## config.mk

```make
export PLATFORM = asap7
export DESIGN_NAME = rotor_forward_stage
export DESIGN_NICKNAME = d
export VERILOG_FILES = /design/src/rtl/enigma_pkg.sv /design/src/rtl/rotor_fwd_map.sv /design/src/rtl/rotor_forward_stage.sv
export SDC_FILE = /design/constraint.sdc
export NUM_CORES = 1
export LEC_CHECK = 0
export BUFFER_PORTS_ARGS = -buffer_cell BUFx4_ASAP7_75t_R
export CAP_MARGIN = 20
export CELL_PAD_IN_SITES_DETAIL_PLACEMENT = 1
export CELL_PAD_IN_SITES_GLOBAL_PLACEMENT = 1
export CORE_UTILIZATION = 45
export CORNER = TC
export CTS_BUF_LIST = BUFx4_ASAP7_75t_R BUFx8_ASAP7_75t_R
export CTS_CLUSTER_DIAMETER = 40
export CTS_CLUSTER_SIZE = 16
export DETAILED_ROUTE_END_ITERATION = 6
export PLACE_DENSITY_LB_ADDON = 0.1
export SETUP_SLACK_MARGIN = 20.0
export SKIP_LAST_GASP = 1
export SYNTH_ARGS = -nofsm -noshare
export SYNTH_HDL_FRONTEND = slang
export SYNTH_SLANG_ARGS = --single-unit
```

## constraint.sdc

```tcl
# times in ps, capacitances in fF
create_clock -name clk -period 2770 [get_ports clk]
set_input_delay 138.5 -clock clk [delete_from_list [all_inputs] [get_ports clk]]
set_output_delay 138.5 -clock clk [all_outputs]
set_load 1 [all_outputs]
```

## src/rtl/enigma_pkg.sv

```systemverilog
// Shared Enigma datapath definitions: letter range, rotor wirings,
// notches, stage FSM states and the rotor step helper.
package enigma_pkg;

    localparam int LETTER_MIN = 1;
    localparam int LETTER_MAX = 26;
    localparam int NLET       = 26;

    localparam logic [4:0] NOTCH_II  = 5'd4;
    localparam logic [4:0] NOTCH_III = 5'd21;

    localparam logic [4:0] WIRING_I [0:NLET-1] = '{
        5'd4,  5'd10, 5'd12, 5'd5,  5'd11, 5'd6,  5'd3,  5'd16, 5'd21,
        5'd25, 5'd13, 5'd19, 5'd14, 5'd22, 5'd24, 5'd7,  5'd23, 5'd20,
        5'd18, 5'd15, 5'd0,  5'd8,  5'd1,  5'd17, 5'd2,  5'd9
    };

    localparam logic [4:0] WIRING_II [0:NLET-1] = '{
        5'd0,  5'd9,  5'd3,  5'd10, 5'd18, 5'd8,  5'd17, 5'd20, 5'd23,
        5'd1,  5'd11, 5'd7,  5'd22, 5'd19, 5'd12, 5'd2,  5'd16, 5'd6,
        5'd25, 5'd13, 5'd15, 5'd24, 5'd5,  5'd21, 5'd14, 5'd4
    };

    localparam logic [4:0] WIRING_III [0:NLET-1] = '{
        5'd1,  5'd3,  5'd5,  5'd7,  5'd9,  5'd11, 5'd2,  5'd15, 5'd17,
        5'd19, 5'd23, 5'd21, 5'd25, 5'd13, 5'd24, 5'd4,  5'd8,  5'd22,
        5'd6,  5'd0,  5'd10, 5'd12, 5'd20, 5'd18, 5'd16, 5'd14
    };

    typedef enum logic [2:0] {
        IDLE,
        FWD_R,
        FWD_M,
        FWD_L,
        HOLD
    } state_t;

    typedef enum logic [1:0] {
        ROT_I,
        ROT_II,
        ROT_III
    } rotor_sel_t;

    function automatic logic [4:0] step_pos(input logic [4:0] p);
        return (p == 5'(NLET - 1)) ? 5'd0 : p + 5'd1;
    endfunction

endpackage

```

## src/rtl/rotor_fwd_map.sv

```systemverilog
// Single-rotor right-to-left substitution, letters 1..26,
// positions 0..25; 6-bit intermediates keep the mod-26 sums exact.
module rotor_fwd_map
    import enigma_pkg::*;
(
    input  rotor_sel_t  sel,
    input  logic [4:0]  pos,
    input  logic [4:0]  letter,
    output logic [4:0]  result
);

    logic [5:0] sum;
    logic [4:0] c;
    logic [5:0] w;
    logic [5:0] d;
    logic [5:0] r;

    always_comb begin
        sum = 6'(letter) - 6'd1 + 6'(pos);
        c   = (sum >= 6'(NLET)) ? 5'(sum - 6'(NLET)) : 5'(sum);
        unique case (sel)
            ROT_I:   w = 6'(WIRING_I[c]);
            ROT_II:  w = 6'(WIRING_II[c]);
            ROT_III: w = 6'(WIRING_III[c]);
            default: w = '0;
        endcase
        d      = w + 6'(NLET) - 6'(pos);
        r      = (d >= 6'(NLET)) ? d - 6'(NLET) : d;
        result = 5'(r) + 5'd1;
    end

endmodule

```

## src/rtl/rotor_forward_stage.sv

```systemverilog
// Enigma forward stage: steps rotors on keypress, then walks the letter
// through rotors III, II, I one per cycle and offers it to the reflector.
module rotor_forward_stage
    import enigma_pkg::*;
#(
    parameter int unsigned INIT_L = 0,
    parameter int unsigned INIT_M = 0,
    parameter int unsigned INIT_R = 0
) (
    input  logic       clk,
    input  logic       rst_n,
    input  logic [4:0] key_in,
    input  logic       key_valid,
    output logic       key_ready,
    input  logic       load_en,
    input  logic [4:0] load_l,
    input  logic [4:0] load_m,
    input  logic [4:0] load_r,
    output logic [4:0] out_letter,
    output logic       out_valid,
    input  logic       out_ready,
    output logic [4:0] pos_l,
    output logic [4:0] pos_m,
    output logic [4:0] pos_r,
    output logic       err
);

    state_t     state, state_nx;
    logic [4:0] cur;
    logic [4:0] map_out;
    logic [4:0] map_pos;
    rotor_sel_t map_sel;
    logic       key_ok;
    logic       accept;

    assign key_ok = (key_in >= 5'(LETTER_MIN)) && (key_in <= 5'(LETTER_MAX));
    assign accept = key_ready && key_valid;

    always_ff @(posedge clk or negedge rst_n) begin
        if (!rst_n) state <= IDLE;
        else        state <= state_nx;
    end

    always_comb begin
        state_nx  = state;
        key_ready = 1'b0;
        out_valid = 1'b0;
        case (state)
            IDLE: begin
                key_ready = !load_en;
                if (key_ready && key_valid && key_ok) state_nx = FWD_R;
            end
            FWD_R: state_nx = FWD_M;
            FWD_M: state_nx = FWD_L;
            FWD_L: state_nx = HOLD;
            HOLD: begin
                out_valid = 1'b1;
                if (out_ready) state_nx = IDLE;
            end
            default: state_nx = IDLE;
        endcase
    end

    // Stepping uses pre-step positions; M==notch drives the double step.
    always_ff @(posedge clk or negedge rst_n) begin
        if (!rst_n) begin
            pos_l <= 5'(INIT_L);
            pos_m <= 5'(INIT_M);
            pos_r <= 5'(INIT_R);
        end else if (state == IDLE && load_en) begin
            if (load_l < 5'(NLET)) pos_l <= load_l;
            if (load_m < 5'(NLET)) pos_m <= load_m;
            if (load_r < 5'(NLET)) pos_r <= load_r;
        end else if (accept && key_ok) begin
            pos_r <= step_pos(pos_r);
            if (pos_r == NOTCH_III || pos_m == NOTCH_II)
                pos_m <= step_pos(pos_m);
            if (pos_m == NOTCH_II)
                pos_l <= step_pos(pos_l);
        end
    end

    always_comb begin
        map_sel = ROT_III;
        map_pos = pos_r;
        case (state)
            FWD_M: begin
                map_sel = ROT_II;
                map_pos = pos_m;
            end
            FWD_L: begin
                map_sel = ROT_I;
                map_pos = pos_l;
            end
            default: ;
        endcase
    end

    rotor_fwd_map u_map (
        .sel    (map_sel),
        .pos    (map_pos),
        .letter (cur),
        .result (map_out)
    );

    always_ff @(posedge clk or negedge rst_n) begin
        if (!rst_n) begin
            cur        <= 5'd1;
            out_letter <= '0;
            err        <= 1'b0;
        end else begin
            err <= accept && !key_ok;
            if (accept && key_ok)
                cur <= key_in;
            if (state == FWD_R || state == FWD_M)
                cur <= map_out;
            if (state == FWD_L)
                out_letter <= map_out;
        end
    end

endmodule

```

# Word-level counts from Yosys, hierarchy flattened
# Memories as Yosys holds them, arrays and structs flattened.
# Index checks and enable logic that the tools add are counted.
# classes
bitwise_logic,1
eq_ne,16
n_reduce_logical,21
addsub,10
n_mux,32
order_cmp,8
# ops
operator,count
$mux W5,24
$add A5 B1 Y5 const B,4
$eq A5 B5 Y1 const B,4
$lt A5 B5 Y1 const B,3
$pmux W3 S5,1
$pmux W5 S3,1
$ge A6 B5 Y1 const B,2
$pmux W5 S2,1
$sub A5 B5 Y5 const B,2
$reduce_bool A2 Y1,4
$logic_and A1 B1 Y1,7
$add A5 B5 Y6 const B,1
$add A6 B5 Y6,1
$eq A3 B2 Y1 const B,2
$ge A6 B6 Y1 const B,1
$mux W3,2
$ne A2 B1 Y1 const B,3
$not A5 Y6,1
$reduce_and A3 Y1,2
$sub A5 B1 Y6 const B,1
$sub A6 B5 Y6,1
$eq A5 B3 Y1 const B,1
$ge A5 B1 Y1 const B,1
$le A5 B5 Y1 const B,1
12 further kinds,17
# word_totals
register_bits,29
wordCells,98
input_bits,25
rom_bits,480
output_inout_bits,23
n_memories,3
# memory_table
name,depth,word_bits,rd,rd_clocked_by_memory_dff,wr,line_no,text
(no name shown),32,5,1,0,0,rotor_fwd_map.sv:22,ROT_I: w = 6'(WIRING_I[c]);
(no name shown),32,5,1,0,0,rotor_fwd_map.sv:23,ROT_II: w = 6'(WIRING_II[c]);
(no name shown),32,5,1,0,0,rotor_fwd_map.sv:24,ROT_III: w = 6'(WIRING_III[c]);

# Logic depth before layout (Yosys ltp)
# Gate-level depths: netlist (run 1).
# logic_depth
depth_word,16
depth_mapped,32
depth_no_buf,28

# Modules after synthesis
# A second synthesis (run 1) with hierarchy kept.
# unflattened
cells_unflattened,535
hier_area_um2,64.881
# by_module_without_submodules
module,cells_each,area_per_inst_um2,seq_area_each_um2,n_inst
rotor_fwd_map,299,34.832,0.000,1
rotor_forward_stage,236,30.049,10.993,1

# Worst setup path before layout (run 1)
# Ideal clock, no wire load.
# synth_path
path_kind,register to register
from,reg state[0]
to,reg cur[3]
path_buffers,1
synth_period_minus_slack_ps,1053.0
setup_time_ps,21.4
slack_ps,1717.0
path_stages_with_launch,29
arrival_ps,1031.6
required_time_ps,2748.6
path_cell_list,DFFASRHQNx1 -> INVx2 -> AO21x1 -> AO211x2 -> AND3x2 -> INVx3 -> FAx1 -> INVx1 -> NAND2x1 -> AO211x2 -> AO32x1 -> AND4x2 -> AOI211x1 -> OA22x2 -> OR2x2 -> BUFx3 -> AO33x2 -> AO222x2 -> NOR3x1 -> OA21x2 -> OAI21x1 -> INVx1 -> FAx1 -> INVx1 -> AO21x1 -> AND5x1 -> AO211x2 -> AO32x1 -> AO221x1
# synth_via
elab_chain_len,16
elab_cells_between_ends,36
cone_classes,add/sub (6); order compare (2); eq/ne (5); mux (13); bitwise (1); reduce/logical (6); memory (3)
# synth_rtl
item,line_no,text
from (decl),rotor_forward_stage.sv:28,"state_t state, state_nx;"
from (signal assigned),rotor_forward_stage.sv:41,else state <= state_nx;
$eq A3 B2 Y1 (on tied branches),"rotor_forward_stage.sv:86, rotor_forward_stage.sv:115",
$pmux W5 S2,rotor_forward_stage.sv:86,case (state)
$add A6 B5 Y6,rotor_fwd_map.sv:19,sum = 6'(letter) - 6'd1 + 6'(pos);
$sub A5 B5 Y5 / $ge A6 B5 Y1 (equally long branches),rotor_fwd_map.sv:20,c = (sum >= 6'(NLET)) ? 5'(sum - 6'(NLET)) : 5'(sum);
$mux W5,rotor_fwd_map.sv:20,
$not A5 Y6 (implied by the code),"rotor_fwd_map.sv:22, rotor_fwd_map.sv:23, rotor_fwd_map.sv:24",
$mem_v2 Z32 W5 (on tied branches),--,
$mux W5 (on tied branches) (2 in series),"rotor_fwd_map.sv:24, rotor_fwd_map.sv:22, rotor_fwd_map.sv:23",
$pmux W5 S3,rotor_fwd_map.sv:21,unique case (sel)
$add A5 B5 Y6,rotor_fwd_map.sv:27,d = w + 6'(NLET) - 6'(pos);
$sub A6 B5 Y6,rotor_fwd_map.sv:27,
$sub A5 B5 Y5 / $ge A6 B5 Y1 (equally long branches),rotor_fwd_map.sv:28,r = (d >= 6'(NLET)) ? d - 6'(NLET) : d;
$mux W5,rotor_fwd_map.sv:28,
$add A5 B1 Y5,rotor_fwd_map.sv:29,result = 5'(r) + 5'd1;
$mux W5,rotor_forward_stage.sv:115,if (state == FWD_R || state == FWD_M)
to (signal assigned),rotor_forward_stage.sv:114,cur <= key_in;
to (signal assigned),rotor_forward_stage.sv:116,cur <= map_out;
to (decl),rotor_forward_stage.sv:29,logic [4:0] cur;
# Parallel ways exist; a longest one is shown, timed or not. The select of a mux whose other input is x is not followed.
# A chain may end at the register's enable or synchronous reset.

# Final worst setup path (run 1)
# layout_path
from,reg state[1]
to,reg cur[3]
# Same word-level chain as after synthesis.

==> results of run 1 <==
## area by class of cell
class,instances,area [um^2]
clock buffer,6,0.612
inverter,50,2.29
fill,1121,77.8
tie,29,1.27
tap,92,2.68
sequential,29,11.0
clock inverter,2,0.117
timing repair buffer,48,4.88
multi-input combinational,484,55.7
## critical path, cell delays in order (launching register included)
cell and delay (ps):
DFFASRHQNx1_ASAP7_75t_R 101, INVx2_ASAP7_75t_R 45, NAND2x2_ASAP7_75t_R 48, AO221x1_ASAP7_75t_R 48
AND3x2_ASAP7_75t_R 38, INVx3_ASAP7_75t_R 18, FAx1_ASAP7_75t_R 39, INVx1_ASAP7_75t_R 35
NAND2x1_ASAP7_75t_R 26, AO211x2_ASAP7_75t_R 30, AO32x1_ASAP7_75t_R 32, AND4x2_ASAP7_75t_R 46
AOI211x1_ASAP7_75t_R 43, OA22x2_ASAP7_75t_R 49, OR2x2_ASAP7_75t_R 48, AO33x2_ASAP7_75t_R 53
AO222x2_ASAP7_75t_R 42, NOR3x1_ASAP7_75t_R 27, OA21x2_ASAP7_75t_R 36, OAI21x1_ASAP7_75t_R 19
INVx1_ASAP7_75t_R 19, FAx1_ASAP7_75t_R 117, INVx1_ASAP7_75t_R 60, AO21x1_ASAP7_75t_R 42
AND5x1_ASAP7_75t_R 49, AO211x2_ASAP7_75t_R 30, AO32x1_ASAP7_75t_R 30, AO221x1_ASAP7_75t_R 26
## state kept, by name (all words and copies together), names as in the netlist
name	flops
pos_l	5
state	3
pos_m	5
err	1
pos_r	5
cur	5
out_letter	5
## how the worst max path moves through the flow
stage / slack, ps / start / cells past startpoint / end
2_1_floorplan: 1717 / state[0] / 28 / cur[3]
6_report: 1544 / state[1] / 27 / cur[3]
5_1_grt: 1505 / state[1] / 27 / cur[3]
3_5_place_dp: 1556 / state[1] / 27 / cur[3]
4_1_cts: 1557 / state[1] / 27 / cur[3]
3_3_place_gp: 1590 / state[1] / 27 / cur[3]
## layout by cell type, fill, tap and decap left out, types with 2 or more instances in the layout
cell type	n
AND2x2_ASAP7_75t_R	41
AND2x4_ASAP7_75t_R	2
AND3x1_ASAP7_75t_R	27
AND4x1_ASAP7_75t_R	18
AND4x2_ASAP7_75t_R	2
AND5x1_ASAP7_75t_R	5
AO211x2_ASAP7_75t_R	16
AO21x1_ASAP7_75t_R	58
AO221x1_ASAP7_75t_R	14
AO22x1_ASAP7_75t_R	11
AO31x2_ASAP7_75t_R	4
AO32x1_ASAP7_75t_R	13
AOI211x1_ASAP7_75t_R	11
AOI21x1_ASAP7_75t_R	12
AOI221x1_ASAP7_75t_R	6
AOI22x1_ASAP7_75t_R	9
BUFx4_ASAP7_75t_R	53
DFFASRHQNx1_ASAP7_75t_R	29
FAx1_ASAP7_75t_R	2
INVx1_ASAP7_75t_R	44
INVx2_ASAP7_75t_R	7
MAJx2_ASAP7_75t_R	3
NAND2x1_ASAP7_75t_R	38
NAND2x2_ASAP7_75t_R	2
NAND3x1_ASAP7_75t_R	3
NOR2x1_ASAP7_75t_R	12
NOR3x1_ASAP7_75t_R	3
OA211x2_ASAP7_75t_R	26
OA21x2_ASAP7_75t_R	48
OA31x2_ASAP7_75t_R	6
OAI21x1_ASAP7_75t_R	18
OAI22x1_ASAP7_75t_R	4
OR2x2_ASAP7_75t_R	10
OR3x1_ASAP7_75t_R	27
OR4x1_ASAP7_75t_R	11
OR5x1_ASAP7_75t_R	2
TIEHIx1_ASAP7_75t_R	29
XNOR2x2_ASAP7_75t_R	12
## cells by family (layout without fill, tap and decap cells)
logic type | Yosys count | after routing | share of synthesized area (%)
AO/OA/AOI/OAI | 261 | 261 | 46.3
AND/OR/NAND/NOR | 205 | 205 | 27.2
buffers and inverters | 80 | 106 | 7.18
flip-flops | 29 | 29 | 15.3
XOR/XNOR | 13 | 13 | 2.90
adder cells (fa/ha/maj) | 5 | 5 | 1.12
other | 1 | 29 | 0.0609
## metrics by stage
stage          utilization [%]  cells  hold WS [ps]
2_1_floorplan                -    622          62.9
3_3_place_gp              49.8    732          70.5
6_report                  50.2    740          70.5
5_1_grt                   50.2    740          73.3
3_5_place_dp              49.8    732          69.9
4_1_cts                   50.2    740          69.7
## layer usage
metal / wire (um) / global-route usage, % / vias to the layer above / part of all wire [%]
M1: - / - / 2346 / -
M7: 0 / 0 / - / 0
M5: 36 / 1.75 / 2 / 1.9
M6: 0 / 0 / 0 / 0
M2: 743 / 26.0 / 3639 / 39
M3: 964 / 22.1 / 431 / 50
M4: 184 / 2.12 / 50 / 9.5
==> results.md, run 1 <==
- Worst Path Required: 2809 ps
- Clock period minus final worst setup slack: 1226 ps
- Count of cell types in the netlist: 49
- Final non-filler cell area: roughly 80 um^2
- Via count of the first global-routing pass: between 5000 and 6000
- Wire length per cell: 2.61 um
- Post-synth top area share: 15.3%
- GRT Resource Usage Total: 10.8%
- Total of flip-flops plus latches after synthesis: 29
- Maximum clock frequency: between 800 and 900 MHz
- Final RePlAce weighted congestion: 0.614
- Growth of design area from synthesis to finish: 9.25%
- Transition time at the pin with the least slew margin: 147 ps
- Critical register-to-register path startpoint: state[1]
- Worst min-delay path endpoint: pos_m[4]
- Count of endpoints failing setup in the final report: 0
- Biggest area contributors in the synthesized netlist: DFFASRHQNx1_ASAP7_75t_R, AO21x1_ASAP7_75t_R, OA21x2_ASAP7_75t_R
- CTS HTree Levels: 2
- Total Routed Length: approximately 1900 um
- Fraction of synthesis flops using an asynchronous set or reset pin: 100%
- Initial core utilization: between 40% and 50%
- Routed vias: 6468
- Wire length of the first global-routing pass: 2990 um
- End of the worst register-to-register path: cur[3]
- Total negative slack for setup checks: 0 ps
- Area after detailed placement: slightly below 80 um^2
- Outcome: completed
- Diode insertion count for antenna repair: 0
- Maximum fanout along the worst path: 17
- I/O pin count: 48
- CTS-repair resized insts: 0
- DRC Markers: 0
- Clock transition time at the flip-flop clock pins of the worst setup and hold paths: 20 ps
- Count of buffers inserted at the top-level ports: 47
- Library cell occupying the most area in the post-synthesis netlist: DFFASRHQNx1_ASAP7_75t_R
- Synthesized area divided by synthesized cell count: about 0.12 um^2
- Area enclosed by the die boundary: between 200 and 250 um^2
- Pre-CTS WS: 1556 ps
- Y dimension of the die: 14.6 um
- Row Count: 46
- Antenna-violating nets left: 0
- Least setup slack across all paths after layout: approximately 1500 ps
- Number of warning messages in the yosys log: 1
- Drt first-iter violations: 221
- Cell with the most instances after synthesis: AO21x1_ASAP7_75t_R
- Leading post-synthesis cells by instance count: AO21x1_ASAP7_75t_R, OA21x2_ASAP7_75t_R, INVx1_ASAP7_75t_R
- Relative slew slack: between 50% and 60%
- Count of cells along the worst register-to-register path: 27
- Global route overflow: 0
- Crit path kind: reg2reg
- Cts-stage hold buffer count: 0
- Clock Skew: 3.30 ps
- CTS tree: built
- Net count, final: 674
- RSZ-0062 raised after global routing: no
- Mapped Area: between 70 and 80 um^2
- Tcrit/Tclk final: 44.3%
- Number of max-slew violations in the final report: 0
- Pin count of the biggest net entering global routing: 30
- First drt pass iteration count: 4
- Worst hold path startpoint: pos_m[4]
- Post-CTS Setup Repair Bufs: 0
- HP Class: reg2reg
- Number of clock sinks: 29
- Vias per inst: 8.74
- Cts bufs inserted: 5
- Worst reg-to-reg setup slack: 1544 ps
- Final hold vios: 0
- Share of final-layout standard cells stronger than drive strength 1: 37.3%
- WP data arrival: 1265 ps
- CTS Root Cell: BUFx4_ASAP7_75t_R
- Core Region: ~160 um^2
- Share of the yosys chip area belonging to registers: approximately 15%
- Post-Syn Instances: 594
- Buffer levels on the longest clock path: 2
- Hold depth: 1
- Setup crit end kind: flop
- Die width: roughly 15 um
- Insertion delay of the later-clocked pin in the worst-skew pair: approximately 55 ps
- Maximum capacitance violations: 0
- Final HPWL DP: between 1500 and 2000 um
- Nature of the critical path startpoint: flop
- Main flop type after synthesis: DFFASRHQNx1_ASAP7_75t_R
Power of run 1 is left out: the tool's default activity adds up to more than one toggle a clock period on the data nets, which glitch-free logic cannot reach.
==> run 2, diff against run 1 <==
==> constraint.sdc (replaced) <==
# times in ps, capacitances in fF
create_clock -name clk -period 1180 [get_ports clk]
set_input_delay 59 -clock clk [delete_from_list [all_inputs] [get_ports clk]]
set_output_delay 59 -clock clk [all_outputs]
set_load 1 [all_outputs]
==> run 2 against run 1 <==
Against the previous run:
- critical path depth unchanged
- final cell count is 1.5% higher
- register-to-register slack worse by 1500 ps
- hold slack got worse by 58 ps
- clock skew fell by 0.18 ps
- via count down 0.76%
- worst setup slack got worse by 1500 ps
- routed wire length up 1.0%
- non-clock buffer count increased by 11
- die area stayed put
- sequential share of layout area fell by 0.17 points
==> results.md, run 2 (synthesized netlist as in run 1, its figures left out) <==
- Final RePlAce weighted congestion: 0.593
- Maximum fanout along the worst path: 15
- Outcome: completed
- I/O pin count: 48
- Insertion delay of the later-clocked pin in the worst-skew pair: between 50 and 60 ps
- Worst reg-to-reg setup slack: 82 ps
- Initial core utilization: between 40% and 50%
- Relative slew slack: roughly 57%
- Most frequent cells in the layout: AO21x1_ASAP7_75t_R, BUFx4_ASAP7_75t_R, OA21x2_ASAP7_75t_R
- Worst Path Required: 1230 ps
- Final hold vios: 0
- Cts bufs inserted: 5
- Count of buffers inserted at the top-level ports: 47
- Net count, final: 685
- Clock period minus final worst setup slack: approximately 1100 ps
- Drt first-iter violations: 145
- Vias per inst: 8.55
- Highest cell delay on the worst timing path: 99 ps
- Transition time at the pin with the least slew margin: about 140 ps
- End of the worst register-to-register path: out_letter[2]
- HP Class: in2async
- Global route overflow: 0
- Crit path kind: reg2reg
- Wire length of the first global-routing pass: 3030 um
- Slowest CP cell: DFFASRHQNx1_ASAP7_75t_R
- Clock transition time at the flip-flop clock pins of the worst setup and hold paths: ~21 ps
- Number of clock sinks: 29
- Crit-path leading delay family: compound AO/OA/AOI/OAI gates
- Tcrit/Tclk final: 93.1%
- Row Count: 46
- Routed vias: 6419
- Y dimension of the die: around 15 um
- Count of cells along the worst register-to-register path: 27
- Pin count of the biggest net entering global routing: 30
- RSZ-0062 raised after global routing: no
- Number of placed instances with taps included: 742
- CTS HTree Levels: 2
- Buffer levels on the longest clock path: 2
- Clock Skew: between 3 and 4 ps
- Share of final-layout standard cells stronger than drive strength 1: 38.4%
- Buf+Inv Stages, Crit Path: 4
- Diode insertion count for antenna repair: 0
- Core Region: 156 um^2
- Maximum clock frequency: roughly 910 MHz
- Number of max-slew violations in the final report: 0
- Area enclosed by the die boundary: around 210 um^2
- Count of endpoints failing setup in the final report: 0
- Maximum capacitance violations: 0
- Critical register-to-register path startpoint: state[2]
- Nature of the critical path startpoint: flop
- Antenna-violating nets left: 0
- Via count of the first global-routing pass: 5950
- CTS Root Cell: BUFx4_ASAP7_75t_R
- Growth of design area from synthesis to finish: 10.6%
- GRT Resource Usage Total: 10.9%
- Most common cell after layout, fill and taps aside: AO21x1_ASAP7_75t_R
- First drt pass iteration count: 4
- Total Routed Length: 1950 um
- DRC Markers: 0
- Total negative slack for setup checks: 0 ps
- Die width: 14.6 um
- Final HPWL DP: roughly 1600 um
- CTS tree: built
- Final std cells w/o fill: approximately 750
- WP data arrival: 1148 ps
- Setup crit end kind: flop
- Wire length per cell: 2.60 um
## run 2: changes by cell type in the layout (fill, tap and decap cells not counted), sizes merged
cell and delta:
INV +1, BUF +10
## run 2: worst max path at each step
stage	cells after the start	endpoint	slack, ps	startpoint
6_report	27	out_letter[2]	82	state[2]
5_1_grt	27	cur[3]	32	state[2]
4_1_cts	27	cur[3]	89	state[2]
3_5_place_dp	27	cur[3]	16	state[2]
3_3_place_gp	28	cur[3]	47	state[2]
2_1_floorplan	28	cur[3]	127	state[0]
## run 2: repair_timing
item / in CTS / in global routing
hold buffers: 0 / 0
setup endpoints to repair: 3 / 0
setup buffers: 1 / 0
gates resized for setup: 0 / 0
## run 2: metal layers
metal	share of wire [%]	wire [um]	global-route usage, %	vias up
M3	50	974	22.6	394
M2	39	756	26.3	3610
M6	0	0	0	0
M4	9.2	180	2.05	47
M5	1.9	37	1.73	0
M7	0	0	0	-
M1	-	-	-	2368
## run 2: layout make-up
type / count / area (um^2)
clock buffers: 5 / 0.510
clock inverters: 3 / 0.204
fillers: 1118 / 76.8
inverters: 50 / 2.29
multi-input cells: 484 / 55.7
flip-flops and latches: 29 / 11.0
well taps: 92 / 2.68
tie cells: 29 / 1.27
repair buffers: 59 / 5.85
## run 2: through the flow
stage                     util, %  instance area [um^2]  worst slack (ps)  hold slack [ps]
after floorplan                 -                  73.1               127             32.3
after global placement       50.3                  78.6              47.4             69.2
after detailed placement     50.3                  78.6              16.4             70.2
after CTS                    50.8                  79.4              89.2             13.1
after global routing         50.8                  79.4              32.5             13.4
final                        50.8                  79.4              81.8             12.7
Power of run 2 is left out for the same reason.
==> run 3, diff against run 2 <==
--- a/config.mk
+++ b/config.mk
@@ -7,9 +7,9 @@
 export LEC_CHECK = 0
 export BUFFER_PORTS_ARGS = -buffer_cell BUFx4_ASAP7_75t_R
 export CAP_MARGIN = 20
-export CELL_PAD_IN_SITES_DETAIL_PLACEMENT = 1
-export CELL_PAD_IN_SITES_GLOBAL_PLACEMENT = 1
-export CORE_UTILIZATION = 45
+export CELL_PAD_IN_SITES_DETAIL_PLACEMENT = 2
+export CELL_PAD_IN_SITES_GLOBAL_PLACEMENT = 2
+export CORE_UTILIZATION = 40
 export CORNER = TC
 export CTS_BUF_LIST = BUFx4_ASAP7_75t_R BUFx8_ASAP7_75t_R
 export CTS_CLUSTER_DIAMETER = 40
==> run 3 against run 2 <==
Against the previous run:
- final cell count up 0.93%
- highest routed layer unchanged
- worst setup slack worse by 16 ps
- global-route usage shrank 0.51 points
- sequential share of layout area decreased by 0.091 points
- clock skew shrank 0.057 ps
- non-clock buffer count up 1
- hold slack better by 0.10 ps
==> results.md, run 3 (synthesized netlist as in run 1, its figures left out) <==
- Total Routed Length: 2090 um
- Worst Path Required: approximately 1200 ps
- Area after detailed placement: 79.0 um^2
- HP Class: in2async
- DRC Markers: 0
- Clock transition time at the flip-flop clock pins of the worst setup and hold paths: 20 ps
- Area enclosed by the die boundary: 237 um^2
- Routed vias: 6442
- Finished Core Util: 45.3%
- CTS HTree Levels: 2
- Total negative slack for setup checks: 0 ps
- Growth of design area from synthesis to finish: 11.3%
- Maximum capacitance violations: 0
- Setup crit end kind: flop
- Clock Skew: 3.07 ps
- Least setup slack across all paths after layout: 66.2 ps
- Share of final-layout standard cells stronger than drive strength 1: 38.5%
- Pre-CTS WS: 8.24 ps
- Wire length per cell: 2.76 um
- Transition time at the pin with the least slew margin: 138 ps
- Most common cell after layout, fill and taps aside: AO21x1_ASAP7_75t_R
- Count of buffers inserted at the top-level ports: 47
- Maximum fanout along the worst path: 11
- Relative slew slack: 57.0%
- WP data arrival: around 1200 ps
- Final HPWL DP: 1670 um
- Clock period minus final worst setup slack: 1114 ps
- M3 wire len: slightly above 1000 um
- Y dimension of the die: ~15 um
- Maximum clock frequency: between 800 and 900 MHz
- GRT Resource Usage Total: 10.4%
- Row Count: a little under 50
- Pin count of the biggest net entering global routing: 30
- Crit path kind: reg2reg
- Die width: 15.4 um
- Global route overflow: 0
- Routed length on M4: 122 um
- Number of max-slew violations in the final report: 0
- Vias per inst: 8.50
- Final hold vios: 0
- Count of endpoints failing setup in the final report: 0
- I/O pin count: 48
- Diode insertion count for antenna repair: 0
- Cts bufs inserted: 5
- Antenna-violating nets left: 0
- Via count of the first global-routing pass: 6098
- Drt first-iter violations: 205
- Tcrit/Tclk final: 94.4%
- RSZ-0062 raised after global routing: no
- Net count, final: about 690
- Final RePlAce weighted congestion: just under 0.6
- Number of clock sinks: 29
- First drt pass iteration count: 4
- Insertion delay of the later-clocked pin in the worst-skew pair: ~56 ps
- Core Region: 176 um^2
- Final non-filler cell area: 80.0 um^2
- M2 Routed Length: between 800 and 900 um
- Outcome: completed
- Wire length of the first global-routing pass: 3240 um
- CTS tree: built
- Most frequent cells in the layout: AO21x1_ASAP7_75t_R, BUFx4_ASAP7_75t_R, OA21x2_ASAP7_75t_R
- CTS Root Cell: BUFx4_ASAP7_75t_R
- Nature of the critical path startpoint: flop
- Buffer levels on the longest clock path: 2
- Initial core utilization: 40.7%
- Cts-stage hold buffer count: 0
==> run 3: worst max-delay path, stage by stage (launching register included) <==
cell and delay [ps]:
DFFASRHQNx1_ASAP7_75t_R 93, INVx2_ASAP7_75t_R 43, AO21x1_ASAP7_75t_R 36, AO211x2_ASAP7_75t_R 35, AND3x2_ASAP7_75t_R 36, INVx3_ASAP7_75t_R 18
FAx1_ASAP7_75t_R 40, INVx1_ASAP7_75t_R 35, NAND2x1_ASAP7_75t_R 25, AO211x2_ASAP7_75t_R 27, AO32x1_ASAP7_75t_R 33, AND2x2_ASAP7_75t_R 41
AND4x1_ASAP7_75t_R 43, AOI221x1_ASAP7_75t_R 45, AND2x2_ASAP7_75t_R 56, BUFx3_ASAP7_75t_R 34, OA21x2_ASAP7_75t_R 25, OA21x2_ASAP7_75t_R 23
OR3x1_ASAP7_75t_R 40, NAND2x1_ASAP7_75t_R 32, XNOR2x2_ASAP7_75t_R 44, FAx1_ASAP7_75t_R 73, INVx1_ASAP7_75t_R 38, AO21x1_ASAP7_75t_R 38
AND5x1_ASAP7_75t_R 50, AO211x2_ASAP7_75t_R 30, AO32x1_ASAP7_75t_R 30, AO221x1_ASAP7_75t_R 26
==> run 3: area by class of cell <==
cell class	instances	area [um^2]
Timing Repair Buffer	60	5.99
Tie cell	29	1.27
Fill cell	1170	96.5
Clock inverter	1	0.0583
Tap cell	98	2.86
Multi-Input combinational cell	484	55.7
Inverter	50	2.29
Clock buffer	7	0.860
Sequential cell	29	11.0
==> run 3: metrics by stage <==
stage,instances,hold WS [ps]
floorplan,622,32.3
global placement,749,71.5
detailed placement,749,71.2
CTS,758,12.5
global route,758,12.6
finish,758,12.8
==> run 3: routing by layer <==
layer	share of wire [%]	up-vias	track usage, %
M1	-	2370	-
M4	5.8	40	1.50
M3	49	286	21.2
M6	0	0	0
M5	2.1	0	1.90
M7	0	-	0
M2	43	3746	25.7
==> run 3: worst paths after layout <==
kind	cells past startpoint	slack [ps]	start	to
setup / recovery	27	66	state[0]	cur[3]
hold / removal	1	13	rst_n	pos_m[0]
setup reg to reg	27	66	state[0]	cur[3]
hold reg to reg	1	71	pos_m[4]	pos_m[4]
max in group asynchronous	1	1122	rst_n	cur[0]
min in group clk	2	26	key_valid	err
==> run 3: timing repair <==
action                                  4_1_cts  5_1_grt
endpoints found under the setup margin        5        0
setup buffers                                 1        0
gates resized for setup                       0        0
Power of run 3 is left out for the same reason.
